**src/rtl/decoder_3to8_pkg.sv**
```systemverilog
// Shared widths, types and reset value for the registered 3-to-8 decoder.
package decoder_3to8_pkg;

    localparam int unsigned SEL_W = 3;
    localparam int unsigned OUT_W = 8;

    typedef logic [SEL_W-1:0] sel_t;
    typedef logic [OUT_W-1:0] onehot_t;

    localparam onehot_t DEC_RST_VAL = 8'h00;

    // One-hot pattern for a select value; zero when disabled.
    function automatic onehot_t decode_sel(input logic en, input sel_t sel);
        onehot_t res;
        res = '0;
        if (en) begin
            res[sel] = 1'b1;
        end
        return res;
    endfunction

endpackage

```
**src/rtl/decoder_3to8_core.sv**
```systemverilog
// Combinational one-hot decode of a 3-bit select, gated by an enable.
// Ports:
//   en     - decode enable, active-high
//   sel    - select value 0..7
//   dec_c  - one-hot decode (all zero when en=0), combinational
module decoder_3to8_core
    import decoder_3to8_pkg::*;
(
    input  logic             en,
    input  logic [SEL_W-1:0] sel,
    output logic [OUT_W-1:0] dec_c
);

    always_comb begin
        dec_c = decode_sel(en, sel_t'(sel));
    end

endmodule

```
**src/rtl/decoder_3to8.sv**
```systemverilog
// Registered 3-to-8 line decoder with active-high enable.
// Ports:
//   clk            - rising-edge clock
//   rst            - synchronous active-high reset, clears all outputs
//   en             - decoder enable, active-high
//   in2, in1, in0  - select bits (in2 is MSB)
//   d7..d0         - registered one-hot outputs, dK high for select K
// Optional build macro:
//   DECODER_3TO8_ONEHOT_CHECK_EN - compiles in a simulation-only checker that
//   flags outputs which are not one-hot after an enabled cycle or not zero
//   after a disabled cycle.
module decoder_3to8
    import decoder_3to8_pkg::*;
(
    input  logic clk,
    input  logic rst,
    input  logic en,
    input  logic in2,
    input  logic in1,
    input  logic in0,
    output logic d7,
    output logic d6,
    output logic d5,
    output logic d4,
    output logic d3,
    output logic d2,
    output logic d1,
    output logic d0
);

    sel_t    sel;
    onehot_t dec_d;
    onehot_t dec_q;

    assign sel = {in2, in1, in0};

    decoder_3to8_core u_core (
        .en    (en),
        .sel   (sel),
        .dec_c (dec_d)
    );

    // Output register; reset wins over enable and select.
    always_ff @(posedge clk) begin
        if (rst) begin
            dec_q <= DEC_RST_VAL;
        end else begin
            dec_q <= dec_d;
        end
    end

    assign {d7, d6, d5, d4, d3, d2, d1, d0} = dec_q;

`ifdef DECODER_3TO8_ONEHOT_CHECK_EN
    // Remembers the enable that produced the current dec_q; valid is low
    // right after reset so the reset value is not judged against it.
    logic en_prev_q;
    logic chk_valid_q;

    always_ff @(posedge clk) begin
        if (rst) begin
            en_prev_q   <= 1'b0;
            chk_valid_q <= 1'b0;
        end else begin
            en_prev_q   <= en;
            chk_valid_q <= 1'b1;
        end
    end

    always_ff @(posedge clk) begin
        if (!rst && chk_valid_q) begin
            if (en_prev_q && !$onehot(dec_q)) begin
                $error("decoder_3to8: t=%0t en_prev=1 outputs=%b not one-hot",
                       $time, dec_q);
            end
            if (!en_prev_q && (dec_q != '0)) begin
                $error("decoder_3to8: t=%0t en_prev=0 outputs=%b not zero",
                       $time, dec_q);
            end
        end
    end
`endif

endmodule

```
**config.mk**
```make
export PLATFORM = asap7
export DESIGN_NAME = decoder_3to8
export DESIGN_NICKNAME = d
export VERILOG_FILES = /design/src/rtl/decoder_3to8_pkg.sv /design/src/rtl/decoder_3to8_core.sv /design/src/rtl/decoder_3to8.sv
export SDC_FILE = /design/constraint.sdc
export NUM_CORES = 1
export LEC_CHECK = 0
export BUFFER_PORTS_ARGS = -buffer_cell BUFx3_ASAP7_75t_R
export CAP_MARGIN = 20
export CORE_AREA = 2 2 6.1 6.3
export CORNER = TC
export CTS_BUF_LIST = BUFx2_ASAP7_75t_R
export DETAILED_ROUTE_END_ITERATION = 8
export DIE_AREA = 0 0 8.1 8.3
export GPL_ROUTABILITY_DRIVEN = 1
export PLACE_DENSITY_LB_ADDON = 0.1
export SYNTH_ARGS = -nofsm -noshare
export SYNTH_HDL_FRONTEND = slang
export SYNTH_SLANG_ARGS = --single-unit
```
**constraint.sdc**
```tcl
# times in ps, capacitances in fF
create_clock -name clk -period 140 [get_ports clk]
set_input_delay 14 -clock clk [delete_from_list [all_inputs] [get_ports clk]]
set_output_delay 14 -clock clk [all_outputs]
set_load 2 [all_outputs]
```
==> out/metrics.csv, run 1 <==
metric,value,unit
cell leakage power,5.351,nW
largest net degree at the start of global routing,9,
grt total ovfl,0,
Die Width,8.100,um
Placed Area,5.949,um^2
Worst-path clk slew,14,ps
cell type with the largest total area after synthesis,DFFHQNx1_ASAP7_75t_R,
number of top-level pins,14,
die height,8.300,um
starting utilization of the core area,0.2433,
routability cong.,0.4648,
total inserted antenna cells,0,
post-CTS setup buffers,0,
post-cts repair resize count,0,
vias in the first global route,304,
Pre-antenna DRT Iters,4,
setup repair after global routing missed its margin,false,
total clock buffers created by CTS,3,
core area,16.18,um^2
first-pass GRT wire length,128,um
ratio of routed vias to standard cells,3.829,
count of final setup violators,0,
largest fanout on the critical path,1,
Largest register FFs,8,
syn_area_per_cell,0.1358,um^2
hold slack final,2.281,ps
HPWL after detailed placement,72.60,um
run status,"complete, no violations",
post-synthesis instance area,3.937,um^2
Total GRT Usage,0.01535,
post-route ant nets,0,
"most common cell after layout, fill and taps aside",BUFx3_ASAP7_75t_R,
"top cells by area, synth","DFFHQNx1_ASAP7_75t_R 59%, AND5x1_ASAP7_75t_R 18%, INVx1_ASAP7_75t_R 11%",
wire length reported by the detailed router,77,um
portion of synthesized cell area occupied by the leading cell type,0.5926,
final hold violation count,0,
number of cells produced by synthesis,29,
Worst Path Arrival,115,ps
register ranked first by flip-flop count,dec_q,
Syn. warnings,1,
"commonest cells after routing, fill and taps aside","13 x BUFx3_ASAP7_75t_R, 10 x INVx1_ASAP7_75t_R, 8 x DFFHQNx1_ASAP7_75t_R",
hold-critical path depth,2,
top flop regs,dec_q: 8 flops,
growth of design area from synthesis to finish,58.50,%
Synth cell types,6,
Routed wire per std cell,1.013,um
first element of the critical path,dec_q[4],
Critical Path RT,126,ps
max-capacitance violation count,0,
category of the critical setup timing path,reg -> out,
worst-case vdd ir drop,0.003707,V
class of the worst hold path,in -> reg,
DR iter-0 viols,3,
share of the core filled with cells in the final layout,0.3856,
setup tns final,0,ps
worst slew pin tran,18.71,ps
Cell Rows,15,
final design area excluding fillers,6.240,um^2
Slew Limit Headroom,0.9415,
startpoint of the lowest-slack hold path,in2,
Post-route DRC,0,
final worst-path cycle share,0.9191,
share of final-layout standard cells stronger than drive strength 1,0.4565,
pwr dens,19960,nW/um^2
number of buffers between clock root and the deepest sink,2,
number of I/O port buffers,13,
CTS tree,done,
startpoint kind of the worst setup timing path,flop,
crit path time final,128.7,ps
highest attainable clock frequency,7771,MHz
CTS HTree Levels,1,
total of fill cells in the finished design,95,
number of nets in the layout,54,
number of storage elements in the synthesis netlist,8,
CTS Hold Bufs,1,
clock root buffer,BUFx2_ASAP7_75t_R,
kind of end point of the critical path,output port,
Sink Count,8,
number of pins exceeding their max-slew limit in the final report,0,
portion of the post-synthesis area used by sequential elements,0.5926,
Die ar.,67.23,um^2
sink of the worst hold path,dec_q[4],
Mapped Nets,35,
total via count in the routed design,291,
Pwr Total,124.6,uW
==> synthesized netlist by cell type <==
master,number
AND4x2_ASAP7_75t_R,2
AND5x1_ASAP7_75t_R,6
DFFHQNx1_ASAP7_75t_R,8
INVx1_ASAP7_75t_R,10
INVx3_ASAP7_75t_R,2
NOR2x1_ASAP7_75t_R,1
==> critical path, cell delays in order, from the launching register on <==
cell	delay (ps)
DFFHQNx1_ASAP7_75t_R	50
INVx1_ASAP7_75t_R	9
BUFx3_ASAP7_75t_R	19
==> worst max path at each step <==
stage,end,slack [ps]
floorplan,dec_q[2],57
global placement,dec_q[5],36
detailed placement,dec_q[5],35
CTS,d4,10
global route,d6,5
finish,d4,11
==> layout make-up <==
| class | count | area (um^2) | area share |
|---|---|---|---|
| clock buffers | 3 | 0.2187 | 0.03505 |
| inverters | 12 | 0.5832 | 0.09346 |
| multi-input cells | 9 | 1.021 | 0.1636 |
| flip-flops and latches | 8 | 2.333 | 0.3738 |
| well taps | 30 | 0.8748 | 0.1402 |
| repair buffers | 14 | 1.210 | 0.1939 |
==> layer usage <==
layer	wire, um	vias up	part of all wire	track usage
M1	-	131	-	-
M2	27	137	0.35	0.02383
M7	0	-	0	0
M5	6	0	0.078	0.01493
M6	0	0	0	0
M4	10	7	0.13	0.009598
M3	33	16	0.43	0.02832
==> logic make-up (layout without fill, tap and decap cells) <==
kind of cell / count (synthesis) / after routing / share of synthesized area
and+or+nand+nor: 9 / 9 / 0.2593
buffers and inverters: 12 / 29 / 0.1481
DFF: 8 / 8 / 0.5926
==> metrics by stage <==
stage                     instances  setup WS, ps
after detailed placement         72         35.37
final                            76         11.32
after CTS                        76         9.609
after global routing             76         5.035
after floorplan                  29         57.42
after global placement           72         35.55
==> power breakdown <==
group          leakage, nW  internal (mW)  switching, mW  total (mW)
Clock                0.205         0.0218         0.0199      0.0418
Sequential            1.76         0.0695       0.000286      0.0698
Combinational         3.39        0.00613        0.00682      0.0130
Total                 5.35         0.0975         0.0271       0.125
Power figures use the tool's default switching activity.
==> inputs of run 2 (changes only) <==
- RECOVER_POWER: not set -> 50
==> run 2 against run 1 <==
  * Combinational power shrank 3%
  * Clock power is essentially flat
  * Sequential power is essentially flat
  * Clock-buffer cell count is the same
  * Non-clock buffer count is the same
  * Final cell count is the same
  * Utilization shrank 0.18 points
  * Maximum frequency is the same
  * Sequential share of layout area grew 0.18 points
  * Global-route usage is the same
  * Sequential cell count is the same
  * Worst hold slack gained 0.17 ps
  * Critical endpoint unchanged
  * Highest routed layer unchanged
==> out/metrics.csv, run 2 (synthesized netlist as in run 1, its figures left out) <==
metric,value,unit
pwr dens,20000,nW/um^2
largest net degree at the start of global routing,9,
setup tns final,0,ps
largest fanout on the critical path,1,
post-route ant nets,0,
core area,16.18,um^2
top flop regs,dec_q: 8 flops,
total of fill cells in the finished design,96,
cell leakage power,5.283,nW
starting utilization of the core area,0.2433,
crit path time final,128.7,ps
final design area excluding fillers,6.211,um^2
number of pins exceeding their max-slew limit in the final report,0,
number of nets in the layout,54,
Total GRT Usage,0.01535,
count of final setup violators,0,
wire length reported by the detailed router,78,um
register ranked first by flip-flop count,dec_q,
Cell Rows,15,
first element of the critical path,dec_q[4],
CTS tree,done,
share of final-layout standard cells stronger than drive strength 1,0.4565,
"most common cell after layout, fill and taps aside",BUFx3_ASAP7_75t_R,
grt total ovfl,0,
Routed wire per std cell,1.026,um
Worst Path Arrival,115,ps
vias in the first global route,304,
Placed Cells incl. Taps,72,
last element of the critical path,d4,
Pwr Total,124.2,uW
final hold violation count,0,
post-CTS setup buffers,0,
total clock buffers created by CTS,3,
number of cells in the finished layout apart from fillers,76,
die height,8.300,um
HPWL after detailed placement,72.60,um
Die Width,8.100,um
CTS Hold Bufs,1,
Worst-path clk slew,14,ps
final worst-path cycle share,0.9191,
number of I/O port buffers,13,
kind of end point of the critical path,output port,
hold slack final,2.449,ps
routability cong.,0.4648,
clock root buffer,BUFx2_ASAP7_75t_R,
class of the worst hold path,in -> reg,
Post-route DRC,0,
setup repair after global routing missed its margin,false,
ratio of routed vias to standard cells,3.855,
Largest register FFs,8,
Critical Path RT,126,ps
max-capacitance violation count,0,
Slew Limit Headroom,0.9281,
Pre-antenna DRT Iters,4,
pre-CTS setup slack,35.37,ps
number of top-level pins,14,
CTS HTree Levels,1,
DR iter-0 viols,3,
post-cts repair resize count,0,
startpoint kind of the worst setup timing path,flop,
growth of design area from synthesis to finish,57.76,%
first-pass GRT wire length,128,um
M4 layer wire length in the routed design,10,um
share of the core filled with cells in the final layout,0.3838,
Placed Area,5.949,um^2
total inserted antenna cells,0,
highest attainable clock frequency,7771,MHz
"commonest cells after routing, fill and taps aside","11 x BUFx3_ASAP7_75t_R, 10 x INVx1_ASAP7_75t_R, 8 x DFFHQNx1_ASAP7_75t_R",
worst-case vdd ir drop,0.003622,V
number of buffers between clock root and the deepest sink,2,
M3 Routed Length,33,um
Die ar.,67.23,um^2
total via count in the routed design,293,
Sink Count,8,
post-route worst setup slack,11.32,ps
DRT M2 WL,27,um
category of the critical setup timing path,reg -> out,
worst slew pin tran,23.01,ps
run status,"complete, no violations",
-- run 2: metal layers --
metal	part of all wire	global-route usage
M2	0.35	0.02383
M5	0.077	0.01493
M6	0	0
M4	0.13	0.009598
M3	0.42	0.02832
M7	0	0
-- run 2: final cells by class --
type / count / area [um^2] / area share
sequential: 8 / 2.333 / 0.3756
timing repair buffer: 14 / 1.181 / 0.1901
multi-input combinational: 9 / 1.021 / 0.1643
tap: 30 / 0.8748 / 0.1408
inverter: 12 / 0.5832 / 0.09390
clock buffer: 3 / 0.2187 / 0.03521
-- run 2: how the worst min path moves through the flow --
stage	cells after the start	start	slack (ps)	endpoint
6_report	2	en	2	dec_q[0]
5_1_grt	2	en	2	dec_q[0]
4_1_cts	2	en	2	dec_q[0]
3_5_place_dp	2	in0	40	dec_q[1]
3_3_place_gp	2	in0	40	dec_q[1]
2_1_floorplan	1	in0	17	dec_q[1]
-- run 2: critical path: stages (launching register included) --
cell and delay [ps]:
DFFHQNx1_ASAP7_75t_R 50, INVx1_ASAP7_75t_R 9, BUFx3_ASAP7_75t_R 19
-- run 2: where the power goes --
group,internal [mW],switching [mW]
Combinational,0.00577,0.00682
Clock,0.0218,0.0199
Sequential,0.0695,0.000286
==> inputs of run 3 (changes only) <==
- CORE_AREA: 2 2 6.1 6.3 -> 1 1 5.1 5.3
- CTS_CLUSTER_SIZE: not set -> 14
- DIE_AREA: 0 0 8.1 8.3 -> 0 0 6.1 6.3
- MAX_ROUTING_LAYER: not set -> M5
==> run 3 against run 2 <==
  * Final cell count grew 1.3%
  * Global-route usage grew 1.8 points
  * Utilization shrank 0.25 points
  * Cell area grew 0.70%
  * Clock-buffer cell count is the same
  * Die area shrank 43%
  * Sequential share of layout area shrank 0.26 points
  * Total power grew 1.4%
  * Largest power group unchanged
==> out/metrics.csv, run 3 (synthesized netlist as in run 1, its figures left out) <==
metric,value,unit
area occupied by multi-input gates,1.021,um^2
vias in the first global route,286,
total via count in the routed design,283,
setup repair after global routing missed its margin,false,
Post-route DRC,0,
largest fanout on the critical path,1,
Die ar.,38.43,um^2
Slew Limit Headroom,0.9241,
hold-critical path depth,2,
Die Width,6.100,um
DR iter-0 viols,1,
pwr dens,20140,nW/um^2
share of final-layout standard cells stronger than drive strength 1,0.4468,
post-route ant nets,0,
total clock buffers created by CTS,3,
post-CTS setup buffers,0,
count of final setup violators,0,
sink of the worst hold path,dec_q[1],
Pre-antenna DRT Iters,2,
Routed wire per std cell,0.8701,um
total of fill cells in the finished design,91,
top flop regs,dec_q: 8 flops,
Worst-path clk slew,15,ps
Cell Rows,15,
Total GRT Usage,0.03355,
highest attainable clock frequency,7716,MHz
wire length reported by the detailed router,67,um
HPWL after detailed placement,54.50,um
setup tns final,0,ps
CTS tree,done,
worst-case vdd ir drop,0.003662,V
worst slew pin tran,24.29,ps
first element of the critical path,dec_q[4],
storage element area,2.333,um^2
kind of end point of the critical path,output port,
startpoint of the lowest-slack hold path,en,
cells along the critical path,INVx1 -> BUFx3,
max-capacitance violation count,0,
class of the worst hold path,in -> reg,
final hold violation count,0,
routability cong.,0.5114,
cell leakage power,5.300,nW
run status,"complete, no violations",
largest net degree at the start of global routing,9,
die height,6.300,um
number of pins exceeding their max-slew limit in the final report,0,
"Slowest-stage cell, CP",DFFHQNx1_ASAP7_75t_R,
ratio of routed vias to standard cells,3.675,
Largest register FFs,8,
Critical Path RT,126,ps
register ranked first by flip-flop count,dec_q,
growth of design area from synthesis to finish,58.87,%
Placed Cells incl. Taps,72,
crit path time final,129.6,ps
number of buffers and inverters on the critical path,2,
family of cells with the greatest summed delay on the critical path,flip-flops,
Worst Path Arrival,116,ps
total inserted antenna cells,0,
CTS Hold Bufs,1,
worst stage delay on the critical path,50,ps
first-pass GRT wire length,116,um
clock root buffer,BUFx2_ASAP7_75t_R,
post-cts repair resize count,0,
number of top-level pins,14,
CTS HTree Levels,1,
number of buffers between clock root and the deepest sink,2,
number of I/O port buffers,13,
category of the critical setup timing path,reg -> out,
number of cells in the finished layout apart from fillers,77,
grt total ovfl,0,
core area,16.40,um^2
starting utilization of the core area,0.2400,
Sink Count,8,
number of nets in the layout,55,
startpoint kind of the worst setup timing path,flop,
final worst-path cycle share,0.9258,
"commonest cells after routing, fill and taps aside","11 x INVx1_ASAP7_75t_R, 11 x BUFx3_ASAP7_75t_R, 8 x DFFHQNx1_ASAP7_75t_R",
==> run 3: changes by cell type in the layout (fill, tap and decap cells not counted) <==
cell               change
INVx1_ASAP7_75t_R      +1
INVx3_ASAP7_75t_R      -1
BUFx2_ASAP7_75t_R      +1
==> run 3: area by class of cell <==
cell class              count  area share
inverters                  12     0.08858
clock buffers               3     0.03497
multi-input cells           9      0.1632
well taps                  30      0.1399
flip-flops and latches      8      0.3730
repair buffers             15      0.2005
==> run 3: metal layers <==
layer  track usage  routed length [um]  vias up
M4         0.02294                   9        5
M6               -                   0        0
M2         0.05133                  24      127
M7               -                   0        -
M1               -                   -      133
M3         0.03906                  30       18
M5         0.01741                   2        0
==> run 3: worst max-delay path by stage <==
stage	to	slack (ps)	cells after the start
floorplan	dec_q[2]	57	2
global placement	dec_q[5]	36	3
detailed placement	dec_q[5]	35	3
CTS	d6	9	2
global route	d4	4	2
finish	d4	10	2
==> run 3: power breakdown <==
| part | internal [mW] | leakage, nW | switching, mW | total [mW] |
|---|---|---|---|---|
| logic | 0.00604 | 3.34 | 0.00666 | 0.0127 |
| clock network | 0.0219 | 0.205 | 0.0217 | 0.0436 |
| registers | 0.0695 | 1.76 | 0.000290 | 0.0697 |
==> run 3: per-stage QoR <==
| step | util | instance area (um^2) | power (mW) | worst slack, ps | hold slack (ps) |
|---|---|---|---|---|---|
| floorplan | - | 3.937 | 0.07631 | 57.42 | 17.22 |
| CTS | 0.3804 | 6.240 | 0.1271 | 9.030 | 0.5369 |
| finish | 0.3813 | 6.255 | 0.1260 | 10.39 | 1.720 |
| global placement | 0.3627 | 5.949 | 0.08419 | 35.88 | 39.96 |
| global route | 0.3813 | 6.255 | 0.1305 | 3.838 | 0.1078 |
| detailed placement | 0.3627 | 5.949 | 0.08436 | 35.39 | 40.30 |
